$ cat config.mk
export PLATFORM = ihp-sg13g2
export DESIGN_NAME = popcount_pattern_gen
export DESIGN_NICKNAME = d
export VERILOG_FILES = /design/src/rtl/popcount_pattern_gen.sv
export SDC_FILE = /design/constraint.sdc
export NUM_CORES = 1
export LEC_CHECK = 0
export BUFFER_PORTS_ARGS = -buffer_cell sg13g2_buf_2
export CAP_MARGIN = 20
export CORE_ASPECT_RATIO = 1.25
export CORE_MARGIN = 22
export CORE_UTILIZATION = 40
export CTS_CLUSTER_DIAMETER = 40
export DETAILED_ROUTE_END_ITERATION = 12
export RECOVER_POWER = 50
export REMOVE_ABC_BUFFERS = 1
export SYNTH_ARGS = -nofsm -noshare
export SYNTH_HDL_FRONTEND = slang
export SYNTH_SLANG_ARGS = --single-unit
$ cat constraint.sdc
create_clock -name clk -period 1.6 [get_ports clk]
set_input_delay 0.16 -clock clk [delete_from_list [all_inputs] [get_ports clk]]
set_output_delay 0.16 -clock clk [all_outputs]
set_load 0.005 [all_outputs]
$ cat src/rtl/popcount_pattern_gen.sv
// Sequential inverse of a 4-input one-hot popcount: given a one-hot weight, emits every
// 4-bit pattern with that many ones, ascending, one per ready/valid handshake.
module popcount_pattern_gen (
    input  logic clk,
    input  logic reset,
    input  logic ena,
    input  logic start,
    input  logic v,
    input  logic w,
    input  logic x,
    input  logic y,
    input  logic z,
    input  logic ready,
    output logic a,
    output logic b,
    output logic c,
    output logic d,
    output logic valid,
    output logic last,
    output logic busy,
    output logic done,
    output logic err
);

    typedef enum logic [1:0] {StIdle, StScan, StHold} state_e;

    state_e      state;
    logic [3:0]  cand;
    logic [2:0]  k;

    logic [2:0]  code_ones;
    logic        code_ok;
    logic [2:0]  code_k;
    logic [2:0]  cand_ones;
    logic [3:0]  max_pat;

    always_comb begin
        code_ones = {2'b00, v} + {2'b00, w} + {2'b00, x} + {2'b00, y} + {2'b00, z};
        code_ok   = (code_ones == 3'd1);
        code_k    = 3'd0;
        if (w)      code_k = 3'd1;
        else if (x) code_k = 3'd2;
        else if (y) code_k = 3'd3;
        else if (z) code_k = 3'd4;
        cand_ones = {2'b00, cand[0]} + {2'b00, cand[1]} + {2'b00, cand[2]} + {2'b00, cand[3]};
        // Largest pattern of weight k is k ones packed at the MSB end.
        max_pat   = ~(4'hF >> k);
    end

    always_ff @(posedge clk) begin
        if (reset) begin
            state          <= StIdle;
            cand           <= 4'd0;
            k              <= 3'd0;
            {a, b, c, d}   <= 4'd0;
            valid          <= 1'b0;
            last           <= 1'b0;
            busy           <= 1'b0;
            done           <= 1'b0;
            err            <= 1'b0;
        end else if (ena) begin
            done <= 1'b0;
            err  <= 1'b0;
            unique case (state)
                StIdle: begin
                    if (start) begin
                        if (code_ok) begin
                            k     <= code_k;
                            cand  <= 4'd0;
                            busy  <= 1'b1;
                            state <= StScan;
                        end else begin
                            err <= 1'b1;
                        end
                    end
                end
                StScan: begin
                    if (cand_ones == k) begin
                        {a, b, c, d} <= cand;
                        valid        <= 1'b1;
                        last         <= (cand == max_pat);
                        state        <= StHold;
                    end else begin
                        cand <= cand + 4'd1;
                    end
                end
                StHold: begin
                    if (ready) begin
                        valid <= 1'b0;
                        if (last) begin
                            last  <= 1'b0;
                            done  <= 1'b1;
                            busy  <= 1'b0;
                            state <= StIdle;
                        end else begin
                            cand  <= cand + 4'd1;
                            state <= StScan;
                        end
                    end
                end
                default: state <= StIdle;
            endcase
        end
    end

endmodule

Word-level counts from Yosys, hierarchy flattened
Index checks and enable logic that the tools add are counted.
- equal/unequal tests: 12
- bitwise gates (word level): 1
- reductions and logical operators: 10
- shift operators: 1
- add/sub/neg operators: 8
- muxes and demuxes: 32
- operator list (cell ; count):
    2-to-1 mux 4 bit ; 5
    2-to-1 mux 1 bit ; 14
    inequality test 2 bit (second input constant) ; 7
    2-to-1 mux 3 bit ; 4
    one-hot mux 4 bit (3 select lines) ; 1
    adder 3 x 1 -> 3 bit ; 3
    2-to-1 mux 2 bit ; 4
    AND reduction 4 bit ; 2
    AND reduction 7 bit ; 1
    adder 2 x 1 -> 3 bit ; 2
    one-hot mux 1 bit (2 select lines) ; 3
    one-hot mux 2 bit (3 select lines) ; 1
    AND reduction 6 bit ; 1
    AND reduction 5 bit ; 1
    adder 1 x 1 -> 2 bit ; 2
    adder 4 x 1 -> 4 bit (second input constant) ; 1
    equality test 4 bit ; 1
    inverter 4 bit ; 1
    nonzero test 2 bit ; 2
    >> shifter 4 x 3 -> 4 bit (first input constant) ; 1
    equality test 3 x 1 -> 1 bit (second input constant) ; 1
    equality test 3 bit ; 1
    AND reduction 3 bit ; 1
    nonzero test 3 bit ; 1
    3 further kinds ; 3
- bits in registers: 18
- input port bits: 10
- output and inout bits: 9
- logic and storage cells: 76

Depth between registers and ports, before layout
Gate-level depths: netlist (run 1).
- word-level depth: 8
- depth in mapped cells: 9
- mapped depth without buffers: 7

Least setup slack after synthesis (run 1)
OpenSTA, ideal clock, no wires.
- path type: register to register
- from: reg cand[1]
- to: reg a
- data arrival time: 1104 ps
- stages on the path, launching flop included: 10
- slack: 374 ps
- clock period less this slack: 1226 ps
- data required time: 1478 ps
- path buffers: 2
- cell sequence: dfrbpq_1 > buf_4 > nor2b_1 > a22oi_1 > o21ai_1 > a221oi_1 > or2_1 > or2_1 > buf_4 > mux2_1
- word-level cells in the longest chain between the ends: 5
- ends and longest elaborated chain (what ; line ; RTL):
    from (decl) ; 28 ; logic [3:0] cand;
    from (signal assigned) ; 84 ; cand <= cand + 4'd1;
    from (signal assigned) ; 96 ; cand <= cand + 4'd1;
    adder 1 x 1 -> 2 bit ; 45 ; cand_ones = {2'b00, cand[0]} + {2'b00, cand[1]} + {2'b00, cand[2]} + {2'b00, cand[3]};
    adder 2 x 1 -> 3 bit ; 45 ;
    adder 3 x 1 -> 3 bit ; 45 ;
    equality test 3 bit ; 78 ; if (cand_ones == k) begin
    AND reduction 3 bit (no source line) ; n/a ;
    to (signal assigned) ; 79 ; {a, b, c, d} <= cand;
    to (decl) ; 14 ; output logic a,
No other way between the ends.
A chain may end at the register's enable or synchronous reset.

Worst setup path after layout (run 1)
- from: reg cand[0]
- to: reg b
- word-level cells in the longest chain between the ends: 5
- ends and longest elaborated chain (what ; line ; RTL):
    adder 1 x 1 -> 2 bit ; 45 ;
    adder 2 x 1 -> 3 bit ; 45 ;
    adder 3 x 1 -> 3 bit ; 45 ;
    equality test 3 bit ; 78 ;
    AND reduction 3 bit (no source line) ; n/a ;
    to (signal assigned) ; 79 ;
    to (decl) ; 15 ; output logic b,
No other way between the ends.

==> results of run 1 <==
worst paths after layout:
| path | to | cells after the start |
|---|---|---|
| max | b | 8 |
| max reg2reg | b | 8 |
| min reg2reg | done | 2 |
| min | done | 2 |
area by class of cell:
class                   count  area (µm²)
clock inverters             2        10.9
clock buffers               5        72.6
flip-flops and latches     18         884
multi-input cells         118        1190
tie cells                  18         131
fillers                   326        2710
inverters                   6        32.7
repair buffers             33         265
sequential cells by signal, summed over array words and instances, names as in the netlist:
name and cells:
done 1, err 1, state 2, a 1
c 1, k 3, busy 1, d 1
cand 4, b 1, last 1, valid 1
kinds of logic (layout without fill, tap and decap cells):
logic type	after synthesis	after routing	synth area share
simple gates	69	69	0.286
flops	18	18	0.395
buf+inv	15	46	0.0699
mux	4	4	0.0325
xor+xnor	6	6	0.0390
compound gates	39	39	0.175
other cells	1	18	0.00325
routing by layer:
layer,GRT usage,up-vias
Metal1,-,623
Metal2,0.127,514
Metal3,0.0607,19
Metal4,0,0
Metal5,0,-
worst max-delay path, cell delays in order, from the launching register on:
cell,delay [ps]
dfrbpq_1,270
buf_1,150
inv_1,100
nand3_1,70
o21ai_1,80
a221oi_1,180
or2_1,140
or2_1,180
mux2_1,200
cells in the final DEF, fill, tap and decap left out:
cell type | netlist | routed
nand2_1 | 8 | 8
buf_1 | 2 | 22
nor2_1 | 10 | 10
and2_1 | 3 | 3
buf_4 | 3 | 6
nand4_1 | 2 | 2
nand3b_1 | 3 | 3
and3_2 | 1 | 1
dfrbpq_1 | 18 | 17
tiehi | 1 | 18
buf_2 | 2 | 10
o21ai_1 | 13 | 13
a22oi_1 | 5 | 5
or2_1 | 4 | 4
a221oi_1 | 1 | 1
nor3_1 | 8 | 8
nor2b_1 | 15 | 15
a21oi_1 | 14 | 14
xor2_1 | 2 | 2
or4_1 | 3 | 3
dfrbpq_2 | 0 | 1
or3_1 | 1 | 1
a21o_1 | 6 | 6
xnor2_1 | 4 | 4
inv_1 | 6 | 8
nand3_1 | 2 | 2
nor4_1 | 4 | 4
nand2b_1 | 5 | 5
mux2_1 | 4 | 4
report_power, final:
part           total [mW]  switching, mW  internal [mW]
sequential          0.621        0.00433          0.616
clock               0.226          0.107          0.118
combinational      0.0649         0.0379         0.0270
total               0.911          0.149          0.762
per-stage QoR:
step                cell area [µm²]  setup slack, ps  std cells  utilization
floorplan                      2230              246        160            -
global placement               2490              161        191        0.471
detailed placement             2490             23.3        191        0.471
CTS                            2590             79.7        200        0.490
global route                   2580             6.20        200        0.488
finish                         2580              101        200        0.488
timing repair:
action | 4_1_cts | 5_1_grt
pin swaps | 1 | 2
resized for setup | 0 | 2
endpoints found under the setup margin | 1 | 6
setup buffers | 2 | 0
==> flow_metrics.tcl, run 1 <==
set metrics [dict create \
    clk_latency_ps 190 \
    tap_cells 0 \
    cap_violations 0 \
    reg2reg_from "cand[0]" \
    cp_max_fo 7 \
    grt_max_degree 9 \
    drt_iter0_drc 43 \
    synth.avg_cell_area_um2 14.7 \
    netlist.area_leader.share 0.395 \
    cts.sinks 18 \
    final_nets 210 \
    drv_slew 0 \
    syn_area_mm2 0.00223 \
    totalWireLength_um 4170 \
    area_growth_pct 15.7 \
    start_util 0.422 \
    regToRegSetupSlack_ps 100 \
    first_pass_iters 4 \
    top_layer "Metal4" \
    die_h_um 128 \
    required_ps 1670 \
    hp-class "in -> reg" \
    hold_violations 0 \
    cp.arrival_ps 1570 \
    rsz0062_at_grt "false" \
    grt_pass1_vias 1085 \
    die_area_mm2 0.0141 \
    drc 0 \
    antenna_found_initial 0 \
    diodes 0 \
    path_class "reg -> reg" \
    start_kind "flip-flop" \
    leakagePower_nw 177 \
    clkTransAtPathRegs_ps 40 \
    synthDistinctLibCells 29 \
    cts_buffer_depth 2 \
    min_from "reset" \
    place_congestion 0.525 \
    cts_tree "done" \
    fin_worst_skew_ps 4.80 \
    die_w_um 111 \
    synth_common_cells "18 x dfrbpq_1, 15 x nor2b_1, 14 x a21oi_1" \
    htreeDepth 2 \
    portBuffers 18 \
    vias 1156 \
    synth_warnings 1 \
    yosysSeqAreaShare 0.395 \
    finalSetupViolCount 0 \
    min_period_ps 1500 \
    drv_fanout 0 \
    ios 19 \
    drive_gt1_frac 0.0900 \
    wl_metal2_um 2420 \
    via_per_inst 5.78 \
    post-route-period-util 0.937 \
    critPathLaunch "cand[0]" \
    fin_tns_setup_ps 0 \
    wl_per_cell_um 20.9 \
    grt_usage 0.0446 \
    hold_ws_ps 163 \
    p_total_mw 0.911 \
    antenna_left 0 \
    status "complete, no violations" \
    metal3_length_um 1630 \
    hpwl_um 3300 \
    wl_metal4_um 119 \
    power_density_mw_per_mm2 353 \
    core_area_mm2 0.00530 \
    synthCells 152 \
    postSynth.topFlopCell "dfrbpq_1" \
    hold_buffers 0 \
    numCtsBuffers 5 \
    synth-seq-cells 18 \
    timing.slew.headroom 0.891 \
    synth_top_area_cell "dfrbpq_1" \
    endpoint_kind "flip-flop" \
    max_slew.worst_pin.slew_ps 274 \
    synthMostInstantiatedCell "dfrbpq_1" \
    peakVddDrop_v 0.00449 \
    max_freq_ghz 0.667 \
    cts_root_buf "buf_4" \
    overflow 0 \
    grt_pass1_wl_um 6720 \
    rows 21 \
    synth_area_leaders "dfrbpq_1 39%, nor2b_1 6.1%, a21oi_1 5.7%" \
]
No activity file was read; power rests on OpenSTA's default activity.
==> inputs of run 2 (changes only) <==
--- a/config.mk
+++ b/config.mk
@@ -7,11 +7,12 @@
 export LEC_CHECK = 0
 export BUFFER_PORTS_ARGS = -buffer_cell sg13g2_buf_2
 export CAP_MARGIN = 20
-export CORE_ASPECT_RATIO = 1.25
+export CORE_ASPECT_RATIO = 1.4
 export CORE_MARGIN = 22
 export CORE_UTILIZATION = 40
 export CTS_CLUSTER_DIAMETER = 40
 export DETAILED_ROUTE_END_ITERATION = 12
+export HOLD_SLACK_MARGIN = 0.06
 export RECOVER_POWER = 50
 export REMOVE_ABC_BUFFERS = 1
 export SYNTH_ARGS = -nofsm -noshare
==> run 2 against run 1 <==
Setup slack better by 54 ps; via count grew 1.3%; sequential share of layout area is 0.26 points lower; clock power is 3% higher; largest cell class unchanged; first-iteration DRC count up 35%; non-clock buffer count is 3 higher; clock skew decreased by 0.55 ps; critical path depth up 2.
==> flow_metrics.tcl, run 2 (synthesized netlist as in run 1, its figures left out) <==
set metrics [dict create \
    max_freq_ghz 0.692 \
    ios 19 \
    via_per_inst 5.77 \
    power_frac_comb 0.072 \
    hpwl_um 3340 \
    numCtsBuffers 5 \
    final_common_cell "buf_1" \
    path_cells "buf_1, xor2_1, xnor2_1, nor3_1, a221oi_1, buf_2, o21ai_1, buf_1, nor4_1, a21o_1" \
    die_w_um 107 \
    start_kind "flip-flop" \
    timing.slew.headroom 0.900 \
    cp_slowest_cell "dfrbpq_2" \
    final.fill_count 349 \
    cp.arrival_ps 1520 \
    cts_buffer_depth 2 \
    drive_gt1_frac 0.0985 \
    status "complete, no violations" \
    antenna_found_initial 0 \
    rows 23 \
    post-route-period-util 0.903 \
    tap_cells 0 \
    rsz0062_at_grt "false" \
    final_cell_mix "23 x buf_1, 18 x tiehi, 17 x dfrbpq_1, 15 x nor2b_1, 14 x a21oi_1" \
    fin_area_mm2 0.00260 \
    grt_usage 0.0455 \
    hold_ws_ps 193 \
    p_int_mw 0.762 \
    multi_input_area_mm2 0.00119 \
    totalWireLength_um 4340 \
    area_growth_pct 16.6 \
    required_ps 1670 \
    place_congestion 0.504 \
    overflow 0 \
    final-seq-area_um2 884 \
    grt_max_degree 9 \
    core_area_mm2 0.00547 \
    clk_latency_ps 190 \
    fin_cells 203 \
    seq_power_share 0.675 \
    min_period_ps 1450 \
    diodes 0 \
    final_nets 213 \
    p_total_mw 0.918 \
    portBuffers 18 \
    cts_tree "done" \
    peakVddDrop_v 0.00226 \
    drv_slew 0 \
    die_h_um 132 \
    cap_violations 0 \
    p_sw_mw 0.156 \
    endpoint_kind "flip-flop" \
    largest_reg_flops 4 \
    dp.cells 192 \
    vias 1171 \
    utilization 0.476 \
    max_slew.worst_pin.slew_ps 251 \
    largest_register "cand" \
    largest_registers "cand: 4 flops, k: 3 flops, state: 2 flops" \
    leakagePower_nw 187 \
    power_density_mw_per_mm2 353 \
    hp-class "in -> reg" \
    drc 0 \
    hold_buffers 0 \
    first_pass_iters 4 \
    grt_pass1_wl_um 7050 \
    wl_per_cell_um 21.4 \
    fin_tns_setup_ps 0 \
    max_stage_delay_ps 230 \
    placed_area_mm2 0.00250 \
    cts.sinks 18 \
    clkPwrFrac 0.253 \
    cp_max_fo 8 \
    place_ws_ps 22.7 \
    path_common_cell "buf_1" \
    switching_share 0.169 \
    path_class "reg -> reg" \
    grt_pass1_vias 1186 \
    final.setup.worst_slack_ps 154 \
    drv_fanout 0 \
    antenna_left 0 \
    die_area_mm2 0.0142 \
    clkTransAtPathRegs_ps 40 \
    cts_root_buf "buf_4" \
    start_util 0.409 \
    fin_worst_skew_ps 4.26 \
    drt_iter0_drc 58 \
    finalSetupViolCount 0 \
    htreeDepth 2 \
    hold_violations 0 \
]
==> run 2: cell count changes in the layout (fill, tap and decap cells not counted) <==
cell   change
buf_4      -1
buf_1      +1
buf_2      +3
==> run 2: per-layer routing <==
metal   wire length, µm  share of wire  track usage
Metal2             2500           0.58        0.127
Metal3             1600           0.37       0.0583
Metal4              240          0.055      0.00511
Metal5                0              0            0
==> run 2: power groups by stage <==
| stage | sequential (mW) | clock [mW] | combinational (mW) |
|---|---|---|---|
| CTS | 0.620 | 0.239 | 0.0655 |
| finish | 0.620 | 0.232 | 0.0660 |
| floorplan | 0.627 | 0 | 0.0348 |
| global placement | 0.627 | 0 | 0.0612 |
| global route | 0.620 | 0.257 | 0.0741 |
| detailed placement | 0.628 | 0 | 0.0635 |
==> run 2: critical path: cells and delay by family (launching register included) <==
family / cells / cell delay [ps]
AO/OA/AOI/OAI: 3 / 290
flip-flops: 1 / 230
AND/OR/NAND/NOR: 2 / 210
XOR/XNOR: 2 / 240
buffers and inverters: 3 / 360
==> run 2: final timing paths <==
check | start | to | slack (ps) | cells past startpoint
max | cand[0] | cand[0] | 150 | 10
min | ena | done | 190 | 3
max reg2reg | cand[0] | cand[0] | 150 | 10
min reg2reg | done | done | 310 | 2
==> run 2: timing repair <==
action                                  4_1_cts  5_1_grt
gates resized for setup                       0        2
setup buffers                                 3        1
pin swaps                                     1        1
endpoints found under the setup margin        1        6
==> run 2: area by class of cell <==
type	count	area share
multi-input combinational	118	0.456
tie	18	0.0502
clock buffer	5	0.0279
inverter	6	0.0125
sequential	18	0.339
timing repair buffer	36	0.109
clock inverter	2	0.00418
==> inputs of run 3 (changes only) <==
==> constraint.sdc (replaced) <==
create_clock -name clk -period 1.4 [get_ports clk]
set_input_delay 0.14 -clock clk [delete_from_list [all_inputs] [get_ports clk]]
set_output_delay 0.14 -clock clk [all_outputs]
set_load 0.005 [all_outputs]
==> run 3 against run 2 <==
Count of clock-buffer cells in the layout unchanged; die area unchanged; sequential share of layout area is 1.0 points lower; total power increased by 14%.
==> flow_metrics.tcl, run 3 (synthesized netlist as in run 1, its figures left out) <==
set metrics [dict create \
    min_to "done" \
    rows 23 \
    die_area_mm2 0.0142 \
    vias 1195 \
    reg2reg_from "cand[0]" \
    holdPathStages 3 \
    clkTransAtPathRegs_ps 40 \
    totalWireLength_um 4160 \
    post-route-period-util 0.995 \
    path_cells "buf_1, a21o_1, a21oi_2, o21ai_1, nand3_1, buf_1, or2_1, or2_2, mux2_1" \
    max_freq_ghz 0.718 \
    tap_cells 0 \
    timing.slew.headroom 0.890 \
    finalSetupViolCount 0 \
    grt_max_degree 9 \
    drv_slew 0 \
    grt_pass1_wl_um 6440 \
    ios 19 \
    antenna_left 0 \
    final_nets 219 \
    metal2_usage 0.122 \
    final-seq-area_um2 887 \
    cp_slowest_cell "dfrbpq_2" \
    reg2reg_depth 9 \
    core_area_mm2 0.00547 \
    crit_buf_inv 2 \
    grt_usage 0.0425 \
    final.setup.worst_slack_ps 6.59 \
    final_common_cell "buf_1" \
    start_kind "flip-flop" \
    cts_tree "done" \
    min_from "ena" \
    overflow 0 \
    final.fill_count 358 \
    numCtsBuffers 5 \
    first_pass_iters 4 \
    endpoint_kind "flip-flop" \
    critical-path-top-delay-family "simple AND/OR/NAND/NOR gates" \
    min_period_ps 1390 \
    use_metal3 0.0560 \
    drive_gt1_frac 0.124 \
    fin_area_mm2 0.00270 \
    hold_ws_ps 161 \
    grt_pass1_vias 1124 \
    peakVddDrop_v 0.00212 \
    fin_tns_setup_ps 0 \
    max_slew.worst_pin.slew_ps 275 \
    area_growth_pct 20.7 \
    wl_per_cell_um 19.9 \
    cap_violations 0 \
    drt_iter0_drc 64 \
    cts_buffer_depth 2 \
    hpwl_um 3310 \
    hold_violations 0 \
    cp.arrival_ps 1460 \
    drc 0 \
    p_total_mw 1.05 \
    rsz0062_at_grt "true" \
    regToRegSetupSlack_ps 7 \
    htreeDepth 2 \
    final_cell_mix "28 x buf_1, 18 x tiehi, 15 x nor2b_1, 15 x dfrbpq_1" \
    path_class "reg -> reg" \
    fin_worst_skew_ps 4.43 \
    via_per_inst 5.72 \
    cts_root_buf "buf_4" \
    r2r_end "c" \
    max_stage_delay_ps 220 \
    antenna_found_initial 0 \
    status "complete, no violations" \
    start_util 0.409 \
    clk_latency_ps 190 \
    top_usage_layer "Metal2" \
    place_ws_ps -51.5 \
    multi_input_area_mm2 0.00120 \
    hp-class "in -> reg" \
    die_w_um 107 \
    grtUsagemetal4 0 \
    path_common_cell "buf_1" \
    cts.sinks 18 \
    portBuffers 18 \
    placed_area_mm2 0.00254 \
    largest_register "cand" \
    cp_max_fo 7 \
    die_h_um 132 \
    hold_buffers 0 \
    diodes 0 \
    largest_registers "cand: 4 flops, k: 3 flops, state: 2 flops" \
    drv_fanout 0 \
    required_ps 1470 \
    power_density_mw_per_mm2 388 \
    place_congestion 0.505 \
    largest_reg_flops 4 \
    leakagePower_nw 179 \
]
==> run 3: layout make-up <==
| cell class | count | area share |
|---|---|---|
| repair buffers | 42 | 0.133 |
| inverters | 6 | 0.0121 |
| flip-flops and latches | 18 | 0.329 |
| tie cells | 18 | 0.0485 |
| clock inverters | 2 | 0.00404 |
| multi-input cells | 118 | 0.446 |
| clock buffers | 5 | 0.0269 |
==> run 3: worst max path at each step <==
stage	start	end	slack (ps)	depth (start not counted)
floorplan	cand[0]	cand[1]	50	7
global placement	cand[1]	cand[3]	10	9
detailed placement	cand[1]	cand[1]	-50	8
CTS	cand[0]	cand[1]	20	9
global route	cand[0]	d	-70	9
finish	cand[0]	c	7	9
==> run 3: repair_timing <==
| action | CTS | global route |
|---|---|---|
| endpoints found under the setup margin | 8 | 10 |
| gates resized for setup | 3 | 9 |
| setup buffers | 2 | 3 |
| gates cloned | 0 | 0 |
| pin swaps | 1 | 10 |
==> run 3: worst reg2reg max path, stage delays in order, from the launching register on <==
cell	delay (ps)
dfrbpq_2	220
buf_1	90
a21o_1	110
a21oi_2	70
o21ai_1	100
nand3_1	140
buf_1	110
or2_1	110
or2_2	180
mux2_1	150
==> run 3: per-layer routing <==
| metal | part of all wire | routed length (µm) |
|---|---|---|
| Metal2 | 0.59 | 2440 |
| Metal3 | 0.37 | 1540 |
| Metal4 | 0.042 | 173 |
| Metal5 | 0 | 0 |
==> run 3: report_power, final <==
group          switching (mW)  internal (mW)
Combinational          0.0440         0.0335
Clock                   0.125          0.135
Sequential            0.00452          0.704
Total                   0.174          0.873
==> run 3: metrics by stage <==
stage	utilization	cells
floorplan	-	160
global route	0.493	209
global placement	0.464	197
finish	0.493	209
CTS	0.484	206
detailed placement	0.464	197
